`config.mk`:
```
export PLATFORM = ihp-sg13g2
export DESIGN_NAME = con_modn_updown
export DESIGN_NICKNAME = d
export VERILOG_FILES = /design/src/rtl/con_modn_updown.sv
export SDC_FILE = /design/constraint.sdc
export NUM_CORES = 1
export LEC_CHECK = 0
export BUFFER_PORTS_ARGS = -buffer_cell sg13g2_buf_2
export CAP_MARGIN = 20
export CELL_PAD_IN_SITES_DETAIL_PLACEMENT = 1
export CELL_PAD_IN_SITES_GLOBAL_PLACEMENT = 1
export CORE_AREA = 25 25 88 91
export DETAILED_ROUTE_END_ITERATION = 12
export DIE_AREA = 0 0 113 116
export PLACE_DENSITY_LB_ADDON = 0.12
export SLEW_MARGIN = 15
export SYNTH_ARGS = -nofsm -noshare
export SYNTH_HDL_FRONTEND = slang
export SYNTH_SLANG_ARGS = --single-unit
```
`constraint.sdc`:
```
create_clock -name clk -period 1.4 [get_ports clk]
set_input_delay 0.14 -clock clk [delete_from_list [all_inputs] [get_ports clk]]
set_output_delay 0.14 -clock clk [all_outputs]
set_load 0.005 [all_outputs]
```
`src/rtl/con_modn_updown.sv`:
```
// Parametrised modulo-N up/down counter with preset, parallel load, terminal count and wrap carry.
// Optional macro MODN_GRAY_OUT_EN: q presents the Gray code of the count instead of binary.
module con_modn_updown #(
  parameter int WIDTH = 3,
  parameter int MOD   = 7
) (
  input  logic             clk,
  input  logic             rst_n,
  input  logic             en,
  input  logic             set,
  input  logic             load,
  input  logic             up_dn,
  input  logic [WIDTH-1:0] d,
  output logic [WIDTH-1:0] q,
  output logic             tc,
  output logic             carry,
  output logic             load_err
);

  localparam int             WP1   = WIDTH + 1;
  localparam logic [WIDTH-1:0] MAX = WIDTH'(MOD - 1);
  localparam logic [WIDTH:0]   MOD_W = WP1'(MOD);

  if (MOD < 2 || MOD > (1 << WIDTH)) begin : g_bad_mod
    $error("con_modn_updown: MOD must satisfy 2 <= MOD <= 2**WIDTH");
  end

  logic [WIDTH-1:0] count, count_nxt;
  logic             carry_nxt, load_err_nxt;

  always_comb begin
    // NOTE: every output of this block gets a default first so no path can infer a latch.
    count_nxt    = count;
    carry_nxt    = 1'b0;
    load_err_nxt = 1'b0;
    if (set) begin
      count_nxt = MAX;
    end else if (load) begin
      // Out-of-range loads land on 0 so the count never leaves 0..MOD-1.
      if ({1'b0, d} < MOD_W) begin
        count_nxt = d;
      end else begin
        count_nxt    = '0;
        load_err_nxt = 1'b1;
      end
    end else if (en) begin
      if (up_dn) begin
        if (count == MAX) begin
          count_nxt = '0;
          carry_nxt = 1'b1;
        end else begin
          count_nxt = count + WIDTH'(1);
        end
      end else begin
        if (count == '0) begin
          count_nxt = MAX;
          carry_nxt = 1'b1;
        end else begin
          count_nxt = count - WIDTH'(1);
        end
      end
    end
  end

  always_ff @(posedge clk or negedge rst_n) begin
    // NOTE: sequential state uses non-blocking assignments so all registers update together.
    if (!rst_n) begin
      count    <= '0;
      carry    <= 1'b0;
      load_err <= 1'b0;
    end else begin
      count    <= count_nxt;
      carry    <= carry_nxt;
      load_err <= load_err_nxt;
    end
  end

  assign tc = en & ~set & ~load & (up_dn ? (count == MAX) : (count == '0));

`ifdef MODN_GRAY_OUT_EN
  logic [WIDTH-1:0] gray_q;

  // Gray register is fed from the next binary count so it tracks count on the same edge.
  always_ff @(posedge clk or negedge rst_n) begin
    if (!rst_n) begin
      gray_q <= '0;
    end else begin
      gray_q <= count_nxt ^ (count_nxt >> 1);
    end
  end

  assign q = gray_q;
`else
  assign q = count;
`endif

endmodule
```
==> metrics.md, run 1 <==
| Metric | Value |
|---|---|
| Finished Core Util | 19.4% |
| Worst Slack Setup Final | 322 ps |
| Routed Wire Length | 1690 um |
| # Taps | 0 |
| H-tree Lvls | 1 |
| WP data required | 1260 ps |
| Worst Hold Class | primary input to register |
| CP delay by family, top | simple AND/OR/NAND/NOR gates |
| Hold-fix buffers, CTS | 0 |
| Buffers on Ports | 14 |
| Top-Level Pins | 15 |
| Fmax | ~930 MHz |
| Post-Synthesis Cells | 41 |
| Reg2Reg Setup Slack | 550 ps |
| Final slew viol count | 0 |
| Worst-Margin Slew | about 180 ps |
| Most common cell after layout, fill and taps aside | buf_2 |
| Clk buf depth | 2 |
| CP bufs+invs | 1 |
| Initial Util | 15.4% |
| Dpl ws | around 450 ps |
| Critical path startpoint | q[2]$_DFFE_PN0P_ |
| GRT Total Usage | 1.82% |
| Largest net degree at the start of global routing | 9 |
| CTS tree | built |
| Library cells used by synthesis | 17 |
| Pwr Total | 354 uW |
| Worst EP arrival | 940 ps |
| Unrepaired setup endpoints after global routing | false |
| Die span in x | 113 um |
| Tcrit/Tclk final | 77.0% |
| Max Cap Viol | 0 |
| DR vias/cell | 5.68 |
| Initial antenna violation count | 0 |
| Routed len/inst | approximately 29 um |
| DRT iter0 DRCs | 19 |
| Post CTS Setup Buffer Count | 0 |
| Clock Sinks | 5 |
| Commonest cells after routing, fill and taps aside | buf_2 (17), nand2_1 (7), a21oi_1 (5), dfrbpq_1 (5) |
| Seq/Total Area, Yosys | 39.6% |
| Critical path depth in cells | 4 |
| Max incr delay on CP | ~230 ps |
| Metal3 Wirelength | ~850 um |
| Max-fanout violation count | 0 |
| GRT overflow | 0 |
| Setup CP Type | register to primary output |
| Setup crit end | tc |
| FF-to-FF Start | q[2]$_DFFE_PN0P_ |
| Row count | 17 |
| Critical path's slowest cell | dfrbpq_1 |
| Top sig layer | Metal3 |
| Detailed Routing Iterations Pass 1 | 2 |
| Area Growth Syn to Fin | 25.8% |
| R2r endpoint | q[1]$_DFFE_PN0P_ |
| Run status | finished, final reports clean |
| Filler cells | 318 |
| Share of cells above drive strength 1 | 32.2% |
| Antenna-violating nets left | 0 |
| Drt drc | 0 |
| CP Launch Type | register |
| #FFs+latches synth | 5 |
| Minimum clock period | about 1100 ps |
| DP HPWL | around 1400 um |
| Overall die area | 13100 um2 |
| Diode count | 0 |
| Critical-path cell list | or2_2 -> mux2_1 -> nor4_1 -> buf_2 |
| DIE HEIGHT | 116 um |
| Yosys warnings | 1 |
| CP endpoint kind | primary output |
| Yosys top cell by area | dfrbpq_1 |
| Post-cts sizing count | 0 |
| TritonCTS Buffers | 3 |
| Clock Tree Root | buf_2 |
| P_leak | 198 nW |
| Slew HR | 92.7% |
| Mapped Area | 619 um2 |
| Synth top area cells | dfrbpq_1 (40%), nand2_1 (8.2%), a21oi_1 (7.3%) |
| Layout Skew | 4.87 ps |
| Multi-input gate area | 363 um2 |
| Routed length on Metal2 | 833 um |
| Yosys top cell area share | 39.6% |
| Clock transition at path regs | 40 ps |
| Final setup viols | 0 |
| Metal4 WL | 0 um |
| Max IR drop VDD | around 0.0015 V |
| Synthesized area per cell | 15.1 um2 |
| Setup TNS | 0 ps |
| CP Max Fanout | 7 |
| Vias in the first global route | 382 |
| CORE AREA | 4010 um2 |
| Via count | 335 |
| Syn_nets | 50 |
| Fin Hold WS | around 170 ps |
| Final hold viol count | 0 |
| R2R depth | 4 |
| RePlAce Congestion | 0.501 |
| Storage cell area | about 240 um2 |
| Worst skew pair latency | ~150 ps |
| Final nets | between 60 and 70 |
| Power Density | 455 nW/um2 |
| First-pass GRT wire length | about 2500 um |
==> how the worst min path moves through the flow <==
stage,from,endpoint,slack (ps),cells past startpoint
floorplan,set,q[0]$_DFFE_PN0P_,200,1
detailed placement,set,q[0]$_DFFE_PN0P_,330,2
finish,set,q[0]$_DFFE_PN0P_,170,2
CTS,set,q[0]$_DFFE_PN0P_,170,2
global route,d[0],load_err$_DFF_PN0_,180,2
global placement,d[0],load_err$_DFF_PN0_,330,2
==> per-layer routing <==
layer | global-route usage [%] | up-vias
Metal4 | 0 | 0
Metal2 | 3.97 | 146
Metal5 | 0 | -
Metal3 | 3.33 | 0
Metal1 | - | 189
==> where the power goes <==
part / switching (mW) / internal, mW
clock: 0.0405 / 0.0443
sequential: 0.0102 / 0.200
combinational: 0.0270 / 0.0319
==> synth_stat cells (all sizes together) <==
library cell,number
nand2,7
a21oi,6
dfrbpq,5
nand2b,4
nor4,4
inv,2
nor2,2
nor2b,2
or3,2
a221oi,1
and4,1
mux2,1
mux4,1
nor3,1
o21ai,1
or2,1
==> kinds of logic (layout without fill, tap and decap cells) <==
group                  Yosys count  count (layout)  share of synthesized area [%]
AO/OA/AOI/OAI                    8               8                           13.5
buffers and inverters            2              20                           1.76
flip-flops                       5               5                           39.6
multiplexers                     2               2                           9.09
AND/OR/NAND/NOR                 24              24                           36.1
==> flip-flops by register name, indices dropped and copies added (netlist names) <==
signal / cells
q: 3
load_err: 1
carry: 1
==> worst reg2reg max path: stages, from the launching register on <==
cell	delay, ps
dfrbpq_1	240
nand2b_1	110
mux4_1	170
a21oi_1	60
or3_1	140
==> layout make-up <==
type | count | area share, %
Timing Repair Buffer | 14 | 16.3
Multi-Input combinational cell | 34 | 46.6
Clock buffer | 3 | 3.50
Sequential cell | 5 | 31.5
Inverter | 2 | 1.40
Clock inverter | 1 | 0.699
==> stage by stage <==
step / cells / cell area (um2)
5_1_grt: 59 / 778
3_3_place_gp: 55 / 746
2_1_floorplan: 41 / 619
4_1_cts: 59 / 778
3_5_place_dp: 55 / 746
6_report: 59 / 778
No activity file was read; power rests on OpenSTA's default activity.
==> inputs of run 2 (changes only) <==
==> constraint.sdc (replaced) <==
create_clock -name clk -period 1.1 [get_ports clk]
set_input_delay 0.11 -clock clk [delete_from_list [all_inputs] [get_ports clk]]
set_output_delay 0.11 -clock clk [all_outputs]
set_load 0.005 [all_outputs]
==> run 2 against run 1 <==
  * Via count rose by 3.3%
  * Largest cell class unchanged
  * Critical path type unchanged
  * Clock skew down 1.0 ps
  * Critical endpoint unchanged
  * Global-route usage about the same
==> metrics.md, run 2 (synthesis results as in run 1) <==
| Metric | Value |
|---|---|
| First-pass GRT wire length | 2490 um |
| Run status | finished, final reports clean |
| Largest net degree at the start of global routing | 9 |
| CP bufs+invs | 1 |
| Drt drc | 0 |
| DP HPWL | 1350 um |
| Worst EP arrival | approximately 860 ps |
| Dpl ws | 198 ps |
| Max IR drop VDD | 0.000644 V |
| Setup crit end | tc |
| WP data required | just under 1000 ps |
| Critical path's slowest cell | dfrbpq_1 |
| Buffers on Ports | 14 |
| Filler cells | 312 |
| Largest register FFs | 3 |
| RePlAce Congestion | slightly below 0.5 |
| R2R depth | 4 |
| DIE HEIGHT | 116 um |
| Worst Slack Setup Final | approximately 130 ps |
| Commonest cells after routing, fill and taps aside | buf_2 (17), nand2_1 (7), a21oi_1 (5) |
| GRT overflow | 0 |
| CTS tree | built |
| CP Max Fanout | 8 |
| Routed length on Metal2 | 786 um |
| Setup CP Type | register to primary output |
| Routed len/inst | 27.6 um |
| Slew HR | 92.8% |
| Final setup viols | 0 |
| TritonCTS Buffers | 3 |
| Metal4 WL | 0 um |
| CP endpoint kind | primary output |
| Net Sw Power | 95.0 uW |
| Combinational share of power | roughly 17% |
| CP Launch Type | register |
| Max Cap Viol | 0 |
| Detailed Routing Iterations Pass 1 | 4 |
| # Taps | 0 |
| Worst-Margin Slew | around 180 ps |
| Power Density | 567 nW/um2 |
| Clock transition at path regs | about 40 ps |
| Minimum clock period | 971 ps |
| Hold-fix buffers, CTS | 0 |
| DR vias/cell | just under 6 |
| Setup TNS | 0 ps |
| Initial antenna violation count | 0 |
| Antenna-violating nets left | 0 |
| Placed cell count | 55 |
| FF-to-FF Start | q[0]$_DFFE_PN0P_ |
| Sw Ratio | 21.2% |
| Die span in x | 113 um |
| P_leak | 198 nW |
| Top-Level Pins | 15 |
| CORE AREA | 4010 um2 |
| Critical path depth in cells | 3 |
| Clock Sinks | 5 |
| Clk buf depth | 2 |
| Top sig layer | Metal3 |
| Vias in the first global route | slightly above 400 |
| Row count | 17 |
| Final slew viol count | 0 |
| Area Growth Syn to Fin | 27.9% |
| Critical path startpoint | q[1]$_DFFE_PN0P_ |
| Initial Util | 15.4% |
| Clock Tree Root | buf_2 |
| Unrepaired setup endpoints after global routing | false |
| Reg2Reg Setup Slack | ~250 ps |
| Worst Hold Class | primary input to register |
| Critical-path cell list | mux2_1 -> nor4_2 -> buf_2 |
| Sequential share of power | 60.3% |
| Final hold viol count | 0 |
| DRT iter0 DRCs | 25 |
| Pwr Total | ~450 uW |
| Final Instance Count excl. Fillers | slightly below 60 |
| Final nets | 69 |
| Most common cell after layout, fill and taps aside | buf_2 |
| H-tree Lvls | 1 |
| CP delay by family, top | flip-flops |
| Via count | around 350 |
| Metal3 Wirelength | 840 um |
| Fmax | ~1000 MHz |
| Share of cells above drive strength 1 | 35.6% |
| Routed Wire Length | 1630 um |
| Worst skew pair latency | 140 ps |
| Layout Skew | 3.83 ps |
| Internal power | 353 uW |
| Overall die area | 13100 um2 |
| Diode count | 0 |
| Tcrit/Tclk final | 88.3% |
| Max incr delay on CP | 290 ps |
| Max-fanout violation count | 0 |
| R2r endpoint | q[2]$_DFFE_PN0P_ |
| Fin Hold WS | 139 ps |
| GRT Total Usage | 1.81% |
| Clock power share | 22.8% |
## run 2: cell count changes in the layout (fill, tap and decap cells not counted)
cell / previous run / this run
nor4_2: 0 / 1
nor4_1: 4 / 3
dfrbpq_2: 0 / 1
dfrbpq_1: 5 / 4
## run 2: worst min path at each step
| stage | from | end | slack [ps] | depth (start not counted) |
|---|---|---|---|---|
| 4_1_cts | set | q[0]$_DFFE_PN0P_ | 130 | 2 |
| 2_1_floorplan | set | q[0]$_DFFE_PN0P_ | 170 | 1 |
| 3_3_place_gp | set | q[0]$_DFFE_PN0P_ | 300 | 2 |
| 3_5_place_dp | set | q[0]$_DFFE_PN0P_ | 290 | 2 |
| 6_report | set | q[0]$_DFFE_PN0P_ | 140 | 2 |
| 5_1_grt | set | q[0]$_DFFE_PN0P_ | 140 | 2 |
## run 2: cell type report
type	count	area, um2	area share [%]
repair buffers	14	127	16.1
flip-flops and latches	5	247	31.2
clock inverters	1	5.44	0.688
clock buffers	3	27.2	3.44
inverters	2	10.9	1.38
multi-input cells	34	374	47.2
## run 2: repair_timing
action | 4_1_cts | 5_1_grt
setup buffers | 0 | 0
gates resized for setup | 0 | 2
endpoints found under the setup margin | 0 | 1
## run 2: worst register-to-register path, stage by stage (launching register included)
cell and delay (ps):
dfrbpq_1 250, or3_1 190, a21oi_2 80, nor4_1 60, nor4_1 130
## run 2: power by group through the flow
stage	sequential, mW	clock, mW	combinational [mW]
final	0.270	0.102	0.0759
after detailed placement	0.272	0	0.0763
after floorplan	0.268	0	0.0394
after global placement	0.272	0	0.0780
after global routing	0.273	0.118	0.0858
after CTS	0.270	0.104	0.0765
## run 2: metrics by stage
step	instance area [um2]	util, %
3_3_place_gp	746	18.6
3_5_place_dp	746	18.6
6_report	791	19.7
4_1_cts	778	19.4
5_1_grt	791	19.7
2_1_floorplan	619	-
## run 2: routing by layer
| metal | vias to the layer above | GRT usage, % |
|---|---|---|
| Metal1 | 189 | - |
| Metal2 | 157 | 3.97 |
| Metal3 | 0 | 3.30 |
| Metal4 | 0 | 0 |
| Metal5 | - | 0 |
==> inputs of run 3 (changes only) <==
==> constraint.sdc (replaced) <==
create_clock -name clk -period 0.9 [get_ports clk]
set_input_delay 0.09 -clock clk [delete_from_list [all_inputs] [get_ports clk]]
set_output_delay 0.09 -clock clk [all_outputs]
set_load 0.005 [all_outputs]
==> run 3 against run 2 <==
  * The flow now finishes with violations (negative setup slack)
  * Clock-buffer cell count stayed put
  * Power is 27% higher
  * Register-to-register slack worse by 190 ps
  * Final cell count is 8.5% higher
  * Worst hold slack worse by 19 ps
  * Sequential share of layout area is 1.5 points lower
  * Clock power is 26% higher
  * Clock skew is 1.5 ps higher
  * Via count is 4.9% higher
  * Die area stayed put
  * Non-clock buffer count is 5 higher
==> metrics.md, run 3 (synthesis results as in run 1) <==
| Metric | Value |
|---|---|
| Clock Tree Root | buf_2 |
| Area Growth Syn to Fin | 36.1% |
| Initial Util | 15.4% |
| Unrepaired setup endpoints after global routing | true |
| Final setup viols | 1 |
| Run status | finished, violations left |
| Fmax | 1070 MHz |
| CORE AREA | 4010 um2 |
| R2R depth | 5 |
| Top-Level Pins | 15 |
| Worst skew pair latency | roughly 140 ps |
| Pwr Total | 568 uW |
| Combinational share of power | 19.5% |
| Clock transition at path regs | 40 ps |
| Initial antenna violation count | 0 |
| Max IR drop VDD | 0.00101 V |
| DIE HEIGHT | around 120 um |
| DRT iter0 DRCs | 13 |
| H-tree Lvls | 1 |
| Sw Ratio | 22.0% |
| Most common cell after layout, fill and taps aside | buf_2 |
| CTS tree | built |
| DR vias/cell | 5.67 |
| Final Instance Area | 842 um2 |
| Max-fanout violation count | 0 |
| GRT Total Usage | 1.88% |
| Tcrit/Tclk final | 104% |
| Vias in the first global route | 427 |
| Via count | 363 |
| First-pass GRT wire length | 2680 um |
| Routed len/inst | 26.4 um |
| Drt drc | 0 |
| Worst-Margin Slew | between 100 and 150 ps |
| CP Launch Type | register |
| Row count | 17 |
| Largest register FFs | 3 |
| Placed cell area | 767 um2 |
| Die span in x | 113 um |
| # Taps | 0 |
| Sequential share of power | roughly 58% |
| Final nets | between 70 and 80 |
| CP endpoint kind | primary output |
| P_leak | 193 nW |
| Setup CP Type | register to primary output |
| CP Max Fanout | 6 |
| Worst Slack Setup Final | -38.9 ps |
| GRT overflow | 0 |
| Clock Sinks | 5 |
| Antenna-violating nets left | 0 |
| Largest net degree at the start of global routing | 9 |
| Failing checks | negative setup slack |
| Final slew viol count | 0 |
| Commonest cells after routing, fill and taps aside | buf_2 (17), nand2_1 (7), buf_1 (5) |
| Worst Hold Class | primary input to register |
| WP data required | 810 ps |
| Power Density | around 670 nW/um2 |
| DP HPWL | 1400 um |
| Detailed Routing Iterations Pass 1 | 2 |
| Minimum clock period | 939 ps |
| TritonCTS Buffers | 3 |
| Net Sw Power | 125 uW |
| Worst EP arrival | about 850 ps |
| Diode count | 0 |
| Max Cap Viol | 0 |
| Buffers on Ports | 14 |
| Share of cells above drive strength 1 | roughly 39% |
| Worst hold stages | 2 |
| Fin Hold WS | between 100 and 150 ps |
| Final hold viol count | 0 |
| RePlAce Congestion | 0.496 |
| Clk buf depth | 2 |
| Overall die area | 13100 um2 |
| Dpl ws | 15.2 ps |
| Routed Wire Length | 1690 um |
| Internal power | 443 uW |
| Layout Skew | 5.33 ps |
| Clock power share | between 20% and 30% |
| Slew HR | 94.5% |
[run 3: per-layer routing]
layer / share of wire (%) / global-route usage, % / vias up / wire length [um]
Metal4: 0.12 / 0 / 0 / 2
Metal2: 49 / 3.83 / 161 / 827
Metal1: - / - / 200 / -
Metal3: 51 / 3.67 / 2 / 861
Metal5: 0 / 0 / - / 0
[run 3: area by class of cell]
class	count	area, um2
fillers	318	3170
multi-input cells	34	385
flip-flops and latches	5	250
repair buffers	19	163
clock buffers	3	27.2
inverters	2	10.9
clock inverters	1	5.44
[run 3: worst max-delay path: stages (launching register included)]
cell	delay [ps]
dfrbpq_2	200
or2_2	140
mux2_1	150
nor4_2	110
buf_2	110
[run 3: path summary, 6_finish.rpt]
kind	end	start	slack, ps
setup / recovery	tc	q[2]$_DFFE_PN0P_	-40
hold / removal	load_err$_DFF_PN0_	d[0]	120
setup reg to reg	q[1]$_DFFE_PN0P_	q[2]$_DFFE_PN0P_	60
hold reg to reg	q[0]$_DFFE_PN0P_	q[0]$_DFFE_PN0P_	410
max in group asynchronous	carry$_DFF_PN0_	rst_n	710
min in group asynchronous	q[1]$_DFFE_PN0P_	rst_n	160
[run 3: repair_timing]
action	CTS	global route
cloned	0	0
hold buffers	0	0
setup buffers	0	2
resized for setup	2	4
endpoints found under the setup margin	1	3
pin swaps	0	4
[run 3: metrics by stage]
step	util, %	instances	setup TNS [ps]
floorplan	-	41	0
CTS	20.3	62	-72.4
global route	21.0	64	-190
finish	21.0	64	-38.9
global placement	19.1	58	0
detailed placement	19.1	58	0
[run 3: power groups by stage]
| stage | logic (mW) | clock network [mW] | registers (mW) |
|---|---|---|---|
| CTS | 0.105 | 0.133 | 0.327 |
| detailed placement | 0.103 | 0 | 0.329 |
| global route | 0.125 | 0.146 | 0.331 |
| finish | 0.111 | 0.129 | 0.328 |
| floorplan | 0.0482 | 0 | 0.327 |
| global placement | 0.105 | 0 | 0.329 |
